$ cat src/rtl/scs8hd_scan_pkg.sv
// scs8hd_scan_pkg: shared FSM state encoding and output reset values for the scan unload block
package scs8hd_scan_pkg;
  localparam int STATE_W = 2;
  typedef enum logic [STATE_W-1:0] {IDLE, SHIFT, PARITY} state_e;
  localparam logic SO_RST        = 1'b0;
  localparam logic SO_VALID_RST  = 1'b0;
  localparam logic SO_LAST_RST   = 1'b0;
  localparam logic BUSY_RST      = 1'b0;
  localparam logic CAP_READY_RST = 1'b1;
endpackage

$ cat src/rtl/scs8hd_scan_bitcnt.sv
// scs8hd_scan_bitcnt: bit counter with clear/increment and terminal count at WIDTH-1
// Ports: CLK, RESET_B (sync active-low), clr_i (priority clear), inc_i (increment),
//        tc_o (count == WIDTH-1)
module scs8hd_scan_bitcnt #(
  parameter int WIDTH = 16,
  parameter int CNT_W = $clog2(WIDTH+1)
) (
  input  logic CLK,
  input  logic RESET_B,
  input  logic clr_i,
  input  logic inc_i,
  output logic tc_o
);
  logic [CNT_W-1:0] cnt_q, cnt_d;
  always_comb cnt_d = clr_i ? '0 : inc_i ? cnt_q + CNT_W'(1) : cnt_q;
  always_ff @(posedge CLK) cnt_q <= !RESET_B ? '0 : cnt_d;
  assign tc_o = cnt_q == CNT_W'(WIDTH-1);
endmodule

$ cat src/rtl/scs8hd_scan_unload.sv
// scs8hd_scan_unload: serializes a captured parallel word MSB-first onto a valid/ready bit stream
// Ports: CLK, RESET_B (sync active-low); CAP_VALID/CAP_READY/CAP_DATA capture handshake;
//        SO/SO_VALID/SO_READY/SO_LAST serial stream; BUSY frame in progress.
// Option: SCS8HD_SCAN_PARITY_EN appends an even-parity bit to every frame.
module scs8hd_scan_unload
  import scs8hd_scan_pkg::*;
#(
  parameter int WIDTH = 16,
  parameter int CNT_W = $clog2(WIDTH+1)
) (
  input  logic             CLK,
  input  logic             RESET_B,
  input  logic             CAP_VALID,
  output logic             CAP_READY,
  input  logic [WIDTH-1:0] CAP_DATA,
  output logic             SO,
  output logic             SO_VALID,
  input  logic             SO_READY,
  output logic             SO_LAST,
  output logic             BUSY
);
  state_e state_q, state_d;
  logic [WIDTH-1:0] sreg_q, sreg_d;
  logic tc, hs;
  assign hs = SO_VALID & SO_READY;
  // Clear on the final data handshake so the count stays within 0..WIDTH-1.
  scs8hd_scan_bitcnt #(.WIDTH(WIDTH), .CNT_W(CNT_W)) u_bitcnt (
    .CLK    (CLK),
    .RESET_B(RESET_B),
    .clr_i  (state_q == IDLE || (hs && tc)),
    .inc_i  (state_q == SHIFT && hs),
    .tc_o   (tc)
  );
`ifdef SCS8HD_SCAN_PARITY_EN
  logic par_q;
  always_ff @(posedge CLK)
    par_q <= !RESET_B ? 1'b0 : (state_q == IDLE && CAP_VALID) ? ^CAP_DATA : par_q;
  assign SO      = state_q == PARITY ? par_q : sreg_q[WIDTH-1];
  assign SO_LAST = state_q == PARITY;
`else
  assign SO      = sreg_q[WIDTH-1];
  assign SO_LAST = state_q == SHIFT && tc;
`endif
  assign SO_VALID  = state_q != IDLE;
  assign BUSY      = state_q != IDLE;
  assign CAP_READY = state_q == IDLE;
  always_comb begin
    state_d = state_q;
    sreg_d  = sreg_q;
    case (state_q)
      IDLE: if (CAP_VALID) begin
        sreg_d  = CAP_DATA;
        state_d = SHIFT;
      end
      SHIFT: if (SO_READY) begin
        sreg_d = sreg_q << 1;
`ifdef SCS8HD_SCAN_PARITY_EN
        if (tc) state_d = PARITY;
`else
        if (tc) state_d = IDLE;
`endif
      end
      default: if (SO_READY) state_d = IDLE;
    endcase
  end
  always_ff @(posedge CLK) begin
    state_q <= !RESET_B ? IDLE : state_d;
    sreg_q  <= !RESET_B ? '0 : sreg_d;
  end
endmodule

$ cat config.mk
export PLATFORM = asap7
export DESIGN_NAME = scs8hd_scan_unload
export DESIGN_NICKNAME = d
export VERILOG_FILES = /design/src/rtl/scs8hd_scan_pkg.sv /design/src/rtl/scs8hd_scan_bitcnt.sv /design/src/rtl/scs8hd_scan_unload.sv
export SDC_FILE = /design/constraint.sdc
export NUM_CORES = 1
export LEC_CHECK = 0
export ABC_AREA = 1
export BUFFER_PORTS_ARGS = -buffer_cell BUFx2_ASAP7_75t_R
export CAP_MARGIN = 5
export CORE_UTILIZATION = 61
export CORNER = TC
export CTS_CLUSTER_SIZE = 24
export DETAILED_ROUTE_END_ITERATION = 7
export PLACE_DENSITY = 0.86
export SLEW_MARGIN = 0
export SYNTH_ARGS = -nofsm -noshare
export SYNTH_HDL_FRONTEND = slang
export SYNTH_HIERARCHICAL = 1
export SYNTH_MINIMUM_KEEP_SIZE = 0
export SYNTH_SLANG_ARGS = --single-unit
$ cat constraint.sdc
# times in ps, capacitances in fF
create_clock -name CLK -period 430 [get_ports CLK]
set_input_delay 43 -clock CLK [delete_from_list [all_inputs] [get_ports CLK]]
set_output_delay 43 -clock CLK [all_outputs]
set_load 2 [all_outputs]
; Yosys cells after proc, flatten, opt, wreduce, memory -nomap -nowiden
; Cells that the tools add are included.
[word_totals]
regBits = 23
output_inout_bits = 5
elab_cells = 30
[classes]
addsub = 1
eq_ne = 5
muxes = 8
bitwise_logic = 2
reduce_logical = 11
[op_table]
columns = operator, n
row1 = two-way mux 16 bit, 2
row2 = case mux 16 bit (2 select lines), 1
row3 = two-way mux 2 bit, 4
row4 = "inequality test 2 bit, second input constant", 3
row5 = nonzero test 2 bit, 3
row6 = "adder 5 x 1 -> 5 bit, second input constant", 1
row7 = "equality test 5 x 4 -> 1 bit, second input constant", 1
row8 = case mux 2 bit (2 select lines), 1
row9 = AND reduction 4 bit, 1
row10 = logical AND 1 bit, 3
row11 = AND reduction 3 bit, 1
row12 = "equality test 2 x 1 -> 1 bit, second input constant", 1
row13 = zero test 2 bit, 1
row14 = OR reduction 2 bit, 1
row15 = AND 1 bit, 1
row16 = logical OR 1 bit, 1
row17 = NOT 1 bit, 1

; Depth between registers and ports, before layout
; Gate-level depths: netlist (run 1).
[depth]
depth_word = 5
depth_mapped = 8

; Modules after synthesis
; The synthesis (run 1) kept the hierarchy.
[modules_own_cells]
columns = module, instances, cells_per_inst, area_per_inst_um2, seq_area_each_um2
row1 = scs8hd_scan_unload, 1, 132, 16.242, 4.957
row2 = scs8hd_scan_bitcnt, 1, 30, 3.864, 1.458

; Worst setup path before layout (run 1)
; Ideal clock, no wire load.
[synth_path]
kind = reg2reg
start = register state_q[0]
end = register u_bitcnt.cnt_q[2]
setup_ps = 21.5
arrival_time_ps = 216.3
slack_ps = 192.2
stages_incl_launch_ff = 8
path_buffers = 2
cell_sequence = DFFHQNx1 BUFx6f BUFx2 AOI21x1 INVx1 NOR2x1 INVx1 AOI211x1
[synth_via]
elab_chain_cells = 5
[synth_rtl]
columns = element, line
row1 = start: declaration, scs8hd_scan_unload.sv:22  ; state_e state_q, state_d;
row2 = start signal: assignment, scs8hd_scan_unload.sv:67  ; state_q <= !RESET_B ? IDLE : state_d;
row3 = nonzero test 2 bit, scs8hd_scan_unload.sv:44  ; assign SO_VALID = state_q != IDLE;
row4 = AND 1 bit, scs8hd_scan_unload.sv:25  ; assign hs = SO_VALID & SO_READY;
row5 = logical AND 1 bit, scs8hd_scan_unload.sv:30  ; .clr_i (state_q == IDLE || (hs && tc)),
row6 = logical OR 1 bit, scs8hd_scan_unload.sv:30
row7 = OR reduction 2 bit (no source line), -
row8 = end signal: assignment, scs8hd_scan_bitcnt.sv:16  ; always_ff @(posedge CLK) cnt_q <= !RESET_B ? '0 : cnt_d;
row9 = end: declaration, scs8hd_scan_bitcnt.sv:14  ; logic [CNT_W-1:0] cnt_q, cnt_d;
; Several ways; a longest one is shown, not always the timed one.
; A chain may end at the register's enable or synchronous reset.

; Worst setup path after layout (run 1)
[layout_path]
start = register state_q[0]
end = output SO_LAST
[layout_via]
elab_chain_cells = 2
[layout_rtl]
columns = element, line
row1 = equality test 2 x 1 -> 1 bit, scs8hd_scan_unload.sv:42  ; assign SO_LAST = state_q == SHIFT && tc;
row2 = logical AND 1 bit, scs8hd_scan_unload.sv:42
row3 = end: declaration, scs8hd_scan_unload.sv:19  ; output logic SO_LAST,
; No other way between the ends.

==> impl_metrics.py, run 1 <==
metrics = {
    "status": {
        "status": "finished, final reports clean",
    },
    "routing": {
        "vias": 1231,
        "firstDrtPassIters": 3,
        "wl_per_cell_um": 1.25,
        "drc": 0,
        "drt-total-wl_um": 278,
        "wl_m4_um": 27,
        "drt_iter0_markers": 2,
        "ant_nets": 0,
        "vias_per_cell": 5.55,
        "m2_length_um": 107,
        "dr_wl_m3_um": 133,
    },
    "clock_tree": {
        "clk_pin_slew_worst_paths_ps": 38,
        "cts_setup_buffers": 0,
        "cts_sinks": 22,
        "cts_tree": "done",
        "cts_buffers": 3,
        "ctsResizeCount": 0,
        "clk_latency_ps": 47,
        "cts.path.max_buffers": 2,
        "ctsHoldBuffers": 0,
        "htree_num_levels": 1,
        "cts_root_buffer": "BUFx2",
    },
    "critical_path": {
        "path_cells": "INVx6 > AND2x2 > BUFx2",
        "cp_slowest_cell": "DFFHQNx2",
        "end_kind": "output pin",
        "crit_fanout": 19,
        "worst_r2r_path_depth": 7,
        "worstPathArrival_ps": 236,
        "cp.required_ps": 387,
        "start_kind": "register",
        "crit_path_max_incr_delay_ps": 117,
        "critPathKind": "reg2out",
    },
    "floorplan": {
        "die_x_um": 7.74,
        "io_pins": 25,
        "row_count": 20,
        "start_util_pct": 65.7,
        "die-area_um2": 59.9,
        "coreArea_um2": 30.6,
        "die_y_um": 7.74,
    },
    "pwr": {
        "clkPwrFrac_pct": 21.3,
        "power_density_mw_per_mm2": 6240,
        "internal_power_w": 0.0000921,
        "seqPwrFrac_pct": 51.2,
        "p_leak_nw": 16.3,
        "peakVddDrop_uv": 3480,
        "switchingPower_w": 0.0000480,
        "pwr-share-comb_pct": 27.5,
        "p_sw_share_pct": 34.2,
    },
    "synth": {
        "yosys.cell_types.count": 24,
        "ys_seq_elements": 22,
        "synth.area.top_cells": "DFFHQNx1 (32%), OAI21x1 (18%), NOR2x1 (9.6%)",
        "synth_top_cell_by_area": "DFFHQNx1",
        "synth_cells": 162,
        "syn_nets": 182,
        "synth_top_area_share_pct": 31.9,
        "avgSynthCellArea_um2": 0.124,
        "synth_area_um2": 20.1,
        "yosys_warnings": 33,
        "ys_seq_area_share_pct": 31.9,
    },
    "cells_and_area": {
        "syn2layout_area_growth_pct": 11.6,
        "num-fill-cells": 159,
        "regArea_um2": 6.43,
        "drive_above_1_share_pct": 29.1,
        "fin_nets": 203,
        "multi_input_area_um2": 11.3,
        "n_antenna_cell": 0,
        "fin_area_um2": 22.4,
    },
    "sta": {
        "setup-violations-final": 0,
        "fin_crit_ps": 279,
        "maxSlewHeadroom_pct": 61.2,
        "fmax_ghz": 3.58,
        "skew_ps": 3.49,
        "period_share_pct": 64.9,
        "fin_setup_tns_ps": 0,
        "drv_slew": 0,
        "finalHoldViolations": 0,
        "tightest_slew_ps": 124,
        "rsz0062_at_grt": "no",
    },
    "worst_hold_path": {
        "hp-class": "in2reg",
        "min_path_cells": 3,
    },
    "place": {
        "hpwl_um": 224,
        "placed_cell_area_um2": 22.1,
        "gp_congestion": 0.525,
        "port-buffer-count": 24,
    },
    "global_routing": {
        "grt_pass1_wl_um": 499,
        "grtUsageTotal_pct": 6.38,
        "grt-ovfl-total": 0,
        "grt_pass1_vias": 1267,
        "grt_max_degree": 20,
    },
    "run": {
        "cap_violations": 0,
    },
}
## power by group through the flow
stage          clock network (W)   logic, W  registers [W]
2_1_floorplan                  0  0.0000373      0.0000722
3_3_place_gp                   0  0.0000383      0.0000743
3_5_place_dp                   0  0.0000388      0.0000745
4_1_cts                0.0000303  0.0000389      0.0000718
5_1_grt                0.0000321  0.0000407      0.0000720
6_report               0.0000299  0.0000385      0.0000717
## flip-flops by register name, summed over array words and instances, names as in the netlist
register	flops
u_bitcnt/cnt_q	5
state_q	1
sreg_q	16
## synthesized netlist by cell type (all sizes together)
| cell | count |
|---|---|
| AOI211 | 1 |
| DFFHQN | 22 |
| NAND3 | 1 |
| AOI21 | 2 |
| BUF | 9 |
| OR3 | 1 |
| AND3 | 3 |
| NOR2 | 34 |
| OA21 | 1 |
| NAND2 | 23 |
| AND2 | 2 |
| NOR3 | 2 |
| OAI21 | 31 |
| AND5 | 1 |
| INV | 29 |
## cells in the final DEF (no fill, tap or decap), types with 2 or more instances in the layout
master,synthesis,final
OAI21x1,31,31
BUFx2,4,27
INVx1,26,26
NOR2x1,22,22
DFFHQNx1,22,21
NAND2x1,18,18
NOR2x2,12,12
NAND2x2,5,5
AND3x1,3,3
AOI21x1,2,2
NOR3x1,2,2
## area by class of cell
type                    instances  share of cell area [%]
inverters                      29                    6.17
flip-flops and latches         22                    28.7
multi-input cells             102                    50.3
well taps                      40                    5.20
clock buffers                   4                    1.49
repair buffers                 25                    8.19
## through the flow
stage	power, W	setup WS [ps]	hold WS, ps	utilization [%]	std cells
after detailed placement	0.000113	159	62.1	72.2	218
after CTS	0.000141	152	13.4	73.3	222
after global routing	0.000145	144	11.7	73.3	222
after floorplan	0.000109	192	52.3	-	162
final	0.000140	151	13.3	73.3	222
after global placement	0.000113	164	60.3	72.2	218
## metal layers
metal	global-route usage (%)	part of all wire (%)
M7	0	0
M6	0	0
M5	2.43	3.6
M4	3.01	9.7
M3	12.4	48
M2	13.5	38
## final timing paths
| kind | start | endpoint | slack, ps |
|---|---|---|---|
| worst max register to register | state_q[0]$_SDFFE_PN0P_ | u_bitcnt/cnt_q[4]$_SDFFE_PP0P_ | 158 |
| worst min register to register | u_bitcnt/cnt_q[2]$_SDFFE_PP0P_ | u_bitcnt/cnt_q[2]$_SDFFE_PP0P_ | 61 |
| worst max-delay path | state_q[0]$_SDFFE_PN0P_ | SO_LAST | 151 |
| worst min-delay path | CAP_DATA[0] | sreg_q[0]$_SDFFE_PN0P_ | 13 |
## kinds of logic after synthesis
| kind of cell | share of synthesized area (%) |
|---|---|
| flops | 31.9 |
| buf+inv | 12.0 |
| compound gates | 20.5 |
| simple gates | 35.6 |
## worst max-delay path: cells and delay by family (launching register included)
family,cells,cell delay [ps]
buffers and inverters,2,43
and+or+nand+nor,1,24
DFF,1,117
Power figures use the tool's default switching activity.
==> inputs of run 2 (changes only) <==
ABC_AREA = 0   (was 1)
CORE_UTILIZATION = 51   (was 61)
PLACE_DENSITY = 0.77   (was 0.86)
clock period = 230 ps   (was 430 ps; I/O delays follow)
==> run 2 against run 1 <==
The run now ends with negative setup slack unresolved. Die area grew 12%. Core utilization shrank 8.9 points. Clock power grew 77%. Sequential share of layout area shrank 1.4 points. Wire length grew 26%. Setup slack lost 150 ps. Final cell count grew 0.90%. Critical endpoint unchanged. Largest cell class unchanged. Highest routed layer unchanged.
==> impl_metrics.py, run 2 <==
metrics = {
    "global_routing": {
        "grtUsageTotal_pct": 6.82,
        "grt_max_degree": 20,
        "grt_pass1_vias": 1397,
        "grt_pass1_wl_um": 588,
        "grt-ovfl-total": 0,
    },
    "pwr": {
        "peakVddDrop_uv": 3760,
        "p_leak_nw": 19.7,
        "seqPwrFrac_pct": 48.5,
        "switchingPower_w": 0.0000763,
        "pwr-share-comb_pct": 31.3,
        "power_density_mw_per_mm2": 11100,
        "clkPwrFrac_pct": 20.1,
        "p_sw_share_pct": 29.1,
        "internal_power_w": 0.000186,
    },
    "cells_and_area": {
        "final_cell_mix": "BUFx2 (28), DFFHQNx1 (21), INVx1 (20), AND2x2 (18)",
        "fin_nets": 201,
        "num-fill-cells": 188,
        "largest_reg_flops": 16,
        "n_antenna_cell": 0,
        "regArea_um2": 6.43,
        "syn2layout_area_growth_pct": 19.9,
        "drive_above_1_share_pct": 60.0,
        "multi_input_area_um2": 10.8,
        "final_common_cell": "BUFx2",
        "fin_area_um2": 23.6,
        "top_register": "sreg_q",
        "top_regs": "sreg_q x16, u_bitcnt/cnt_q x5, state_q x1",
    },
    "place": {
        "place_ws_ps": 8.50,
        "hpwl_um": 229,
        "port-buffer-count": 24,
        "gp_congestion": 0.482,
        "placed_cell_area_um2": 21.9,
    },
    "clock_tree": {
        "htree_num_levels": 1,
        "cts_buffers": 3,
        "cts_root_buffer": "BUFx2",
        "clk_latency_ps": 50,
        "clk_pin_slew_worst_paths_ps": 42,
        "cts.path.max_buffers": 2,
        "cts_sinks": 22,
        "cts_tree": "done",
    },
    "routing": {
        "drc": 0,
        "vias": 1399,
        "m2_length_um": 123,
        "wl_per_cell_um": 1.57,
        "vias_per_cell": 6.25,
        "top_layer": "M5",
        "dr_wl_m3_um": 179,
        "drt-total-wl_um": 351,
        "wl_m4_um": 28,
        "drt_iter0_markers": 21,
        "ant_nets": 0,
        "firstDrtPassIters": 2,
    },
    "sta": {
        "finalHoldViolations": 0,
        "maxSlewHeadroom_pct": 82.2,
        "fin_ws_ps": -2.19,
        "fmax_ghz": 4.31,
        "setup-violations-final": 1,
        "skew_ps": 5.46,
        "tightest_slew_ps": 57.0,
        "rsz0062_at_grt": "yes",
        "fin_crit_ps": 232,
        "drv_slew": 0,
        "period_share_pct": 101,
    },
    "synth": {
        "yosys_warnings": 33,
        "synth_cells": 143,
        "ys_seq_elements": 22,
        "synth_top_cell_by_area": "DFFHQNx1",
        "yosys.cell_types.count": 24,
        "synth_area_um2": 19.7,
        "synth.area.top_cells": "DFFHQNx1 (33%), AO211x2 (18%), OA211x2 (10%)",
        "synth_common_cells": "DFFHQNx1 (22), INVx1 (21), AND2x2 (18)",
        "synth.most_common_cell": "DFFHQNx1",
        "ys.flop_type": "DFFHQNx1",
        "syn_nets": 163,
        "synth-async-reset-ratio_pct": 0,
        "ys_seq_area_share_pct": 32.6,
        "avgSynthCellArea_um2": 0.137,
        "synth_top_area_share_pct": 32.6,
    },
    "floorplan": {
        "coreArea_um2": 36.6,
        "die_y_um": 8.21,
        "start_util_pct": 53.7,
        "die-area_um2": 67.4,
        "die_x_um": 8.21,
        "io_pins": 25,
        "row_count": 22,
    },
    "critical_path": {
        "r2r_slack_ps": 2,
        "path_cells": "NOR2x1 > AND4x1 > AND2x2 > BUFx6f",
        "end_kind": "output pin",
        "cp_slowest_cell": "DFFHQNx1",
        "r2r_end": "u_bitcnt/cnt_q[3]$_SDFFE_PP0P_",
        "cp.required_ps": 207,
        "start_kind": "register",
        "crit_fanout": 2,
        "critPathKind": "reg2out",
        "cp.depth": 4,
        "crit_path_max_incr_delay_ps": 64,
        "regToRegStartpoint": "u_bitcnt/cnt_q[0]$_SDFFE_PP0P_",
        "crit_family": "simple AND/OR/NAND/NOR gates",
        "worst_r2r_path_depth": 7,
        "cp_num_buf_inv": 1,
        "worstPathArrival_ps": 209,
    },
    "worst_hold_path": {
        "hp-class": "in2reg",
        "min_path_cells": 2,
        "worstHoldStart": "RESET_B",
        "holdPathEnd": "u_bitcnt/cnt_q[0]$_SDFFE_PP0P_",
    },
    "run": {
        "cap_violations": 0,
    },
    "status": {
        "status": "complete, but fails checks",
        "violations": "negative setup slack",
    },
}
run 2: power groups by stage:
stage / Sequential [W] / Combinational [W] / Clock (W)
after detailed placement: 0.000133 / 0.0000747 / 0
final: 0.000127 / 0.0000821 / 0.0000528
after global routing: 0.000128 / 0.0000858 / 0.0000559
after CTS: 0.000127 / 0.0000798 / 0.0000534
after global placement: 0.000133 / 0.0000739 / 0
after floorplan: 0.000133 / 0.0000693 / 0
run 2: cells by family (layout without fill, tap and decap cells):
kind of cell,Yosys count,in the layout,share of synthesized area [%]
buffers and inverters,34,70,12.7
XOR/XNOR,1,1,0.816
AO/OA/AOI/OAI,55,56,39.5
flip-flops,22,22,32.6
AND/OR/NAND/NOR,31,31,14.4
run 2: how the worst max path moves through the flow:
stage | from | to | slack, ps
4_1_cts | u_bitcnt/cnt_q[1]$_SDFFE_PP0P_ | SO_LAST | 0.1
3_3_place_gp | u_bitcnt/cnt_q[2]$_SDFFE_PP0P_ | u_bitcnt/cnt_q[3]$_SDFFE_PP0P_ | 13
6_report | u_bitcnt/cnt_q[0]$_SDFFE_PP0P_ | SO_LAST | -2
5_1_grt | u_bitcnt/cnt_q[0]$_SDFFE_PP0P_ | SO_LAST | -10
3_5_place_dp | u_bitcnt/cnt_q[2]$_SDFFE_PP0P_ | u_bitcnt/cnt_q[3]$_SDFFE_PP0P_ | 9
2_1_floorplan | state_q[0]$_SDFFE_PN0P_ | u_bitcnt/cnt_q[4]$_SDFFE_PP0P_ | -2
run 2: repair_timing:
item / in CTS / in global routing
hold endpoints to repair: 1 / 1
setup buffers: 7 / 2
resized for setup: 4 / 1
hold buffers: 1 / 1
pin swaps: 2 / 0
setup endpoints to repair: 3 / 13
cloned: 1 / 1
run 2: layout make-up:
| type | count | area share [%] |
|---|---|---|
| timing repair buffer | 43 | 15.5 |
| clock inverter | 1 | 0.309 |
| clock buffer | 3 | 0.928 |
| inverter | 23 | 4.52 |
| sequential | 22 | 27.3 |
| multi-input combinational | 88 | 46.0 |
| tap | 44 | 5.45 |
run 2: worst reg2reg max path: cells and delay by family (launching register included):
kind	cells	stage delay, ps
buf+inv	2	31
compound gates	2	58
simple gates	3	80
flops	1	64
run 2: per-stage QoR:
| stage | TNS, ps | power [W] | hold WS (ps) | cells | utilization, % |
|---|---|---|---|---|---|
| floorplan | -4.42 | 0.000202 | 25.6 | 143 | - |
| global placement | 0 | 0.000207 | 51.9 | 207 | 60.0 |
| detailed placement | 0 | 0.000208 | 53.2 | 207 | 60.0 |
| CTS | 0 | 0.000260 | 1.76 | 220 | 63.3 |
| global route | -16.9 | 0.000269 | 6.94 | 224 | 64.4 |
| finish | -2.19 | 0.000262 | 8.35 | 224 | 64.4 |
run 2: metal layers:
layer  vias to the layer above  global-route usage (%)
M6                           0                       0
M3                          72                    14.3
M2                         737                    13.1
M5                           0                    3.16
M1                         570                       -
M4                          20                    2.83
M7                           -                       0
==> inputs of run 3 (changes only) <==
PLACE_DENSITY = 0.75   (was 0.77)
==> run 3 against run 2 <==
The run now ends clean. Critical path depth unchanged. Die area unchanged. Clock power increased by 9.1%. Clock skew decreased by 1.4 ps. Flip-flop and latch count unchanged. Via count decreased by 2.6%. Combinational power decreased by 3.2%. Setup slack improved by 4.6 ps. Clock-buffer cell count increased by 1. Fmax increased by 2.0%. Register-to-register slack improved by 4 ps. Final cell count decreased by 1.8%. Largest cell class unchanged. Largest power group unchanged.
==> impl_metrics.py, run 3 (synthesis results as in run 2) <==
metrics = {
    "sta": {
        "rsz0062_at_grt": "yes",
        "tightest_slew_ps": 59.7,
        "skew_ps": 4.03,
        "period_share_pct": 99.0,
        "finalHoldViolations": 0,
        "maxSlewHeadroom_pct": 81.4,
        "fin_setup_tns_ps": 0,
        "setup-violations-final": 0,
        "drv_slew": 0,
        "fin_crit_ps": 228,
        "fmax_ghz": 4.39,
    },
    "global_routing": {
        "grt_pass1_wl_um": 567,
        "grt-ovfl-total": 0,
        "grt_max_degree": 20,
        "grt_pass1_vias": 1392,
        "grtUsageTotal_pct": 6.53,
    },
    "critical_path": {
        "critPathKind": "reg2out",
        "end_kind": "output pin",
        "worstPathArrival_ps": 205,
        "crit_fanout": 2,
        "start_kind": "register",
        "cp.required_ps": 207,
    },
    "cells_and_area": {
        "syn2layout_area_growth_pct": 18.0,
        "final_cell_mix": "BUFx2 (27), DFFHQNx1 (21), INVx1 (20), AND2x2 (18)",
        "largest_reg_flops": 16,
        "fin_nets": 197,
        "n_antenna_cell": 0,
        "top_regs": "sreg_q x16, u_bitcnt/cnt_q x5, state_q x1",
        "top_register": "sreg_q",
        "final_common_cell": "BUFx2",
        "fin_area_um2": 23.2,
        "drive_above_1_share_pct": 59.1,
    },
    "floorplan": {
        "row_count": 22,
        "die_y_um": 8.21,
        "die-area_um2": 67.4,
        "start_util_pct": 53.7,
        "io_pins": 25,
        "die_x_um": 8.21,
        "coreArea_um2": 36.6,
    },
    "clock_tree": {
        "cts.path.max_buffers": 2,
        "cts_buffers": 3,
        "cts_sinks": 22,
        "cts_tree": "done",
        "clk_pin_slew_worst_paths_ps": 40,
        "clk_latency_ps": 49,
        "cts_root_buffer": "BUFx2",
        "htree_num_levels": 1,
    },
    "worst_hold_path": {
        "hp-class": "in2reg",
    },
    "routing": {
        "firstDrtPassIters": 2,
        "m2_length_um": 129,
        "dr_wl_m3_um": 164,
        "vias": 1362,
        "ant_nets": 0,
        "vias_per_cell": 6.19,
        "drt_iter0_markers": 27,
        "wl_m4_um": 26,
        "wl_per_cell_um": 1.54,
        "drc": 0,
        "drt-total-wl_um": 339,
    },
    "place": {
        "hpwl_um": 236,
        "placed_cell_area_um2": 21.9,
        "gp_congestion": 0.497,
        "port-buffer-count": 24,
    },
    "pwr": {
        "peakVddDrop_uv": 3540,
        "p_leak_nw": 19.2,
        "power_density_mw_per_mm2": 11400,
        "power_w": 0.000264,
    },
    "status": {
        "status": "finished, final reports clean",
    },
    "run": {
        "cap_violations": 0,
    },
}
==> run 3: metrics by stage <==
step	cells	setup slack (ps)	util, %	hold slack [ps]
2_1_floorplan	143	-2.32	-	25.6
3_3_place_gp	207	15.5	60.0	52.3
4_1_cts	218	0.126	62.9	3.24
6_report	220	2.38	63.4	4.59
3_5_place_dp	207	11.0	60.0	52.3
5_1_grt	220	-5.20	63.4	1.72
==> run 3: path summary, 6_finish.rpt <==
kind / slack, ps / depth (start not counted) / start / endpoint
setup / recovery: 2 / 4 / u_bitcnt/cnt_q[3]$_SDFFE_PP0P_ / SO_LAST
hold / removal: 5 / 3 / SO_READY / state_q[0]$_SDFFE_PN0P_
setup reg to reg: 6 / 4 / state_q[0]$_SDFFE_PN0P_ / sreg_q[11]$_SDFFE_PN0P_
hold reg to reg: 70 / 2 / u_bitcnt/cnt_q[4]$_SDFFE_PP0P_ / u_bitcnt/cnt_q[4]$_SDFFE_PP0P_
==> run 3: worst max-delay path, stage by stage (launching register included) <==
cell and delay (ps):
DFFHQNx1 63, INVx1 18, AND4x1 35, AND2x2 22, BUFx3 18
==> run 3: cell type report <==
| class | count | area (um^2) |
|---|---|---|
| inverter | 23 | 1.06 |
| fill | 182 | 13.4 |
| timing repair buffer | 40 | 3.34 |
| clock buffer | 4 | 0.335 |
| tap | 44 | 1.28 |
| multi-input combinational | 87 | 10.7 |
| sequential | 22 | 6.43 |
==> run 3: metal layers <==
| metal | track usage [%] | part of all wire [%] |
|---|---|---|
| M7 | 0 | 0 |
| M6 | 0 | 0 |
| M5 | 3.22 | 5.6 |
| M4 | 1.90 | 7.7 |
| M3 | 13.6 | 48 |
| M2 | 13.2 | 38 |
==> run 3: what timing repair did <==
action	in CTS	in global routing
hold buffers	1	0
setup buffers	5	2
endpoints found under the setup margin	3	1
pin swaps	3	0
gates cloned	1	0
endpoints found under the hold margin	1	0
resized for setup	3	1
==> run 3: report_power, final <==
part / switching (W) / internal (W) / total [W]
sequential: 0.00000287 / 0.000124 / 0.000127
clock: 0.0000361 / 0.0000214 / 0.0000576
combinational: 0.0000352 / 0.0000443 / 0.0000795
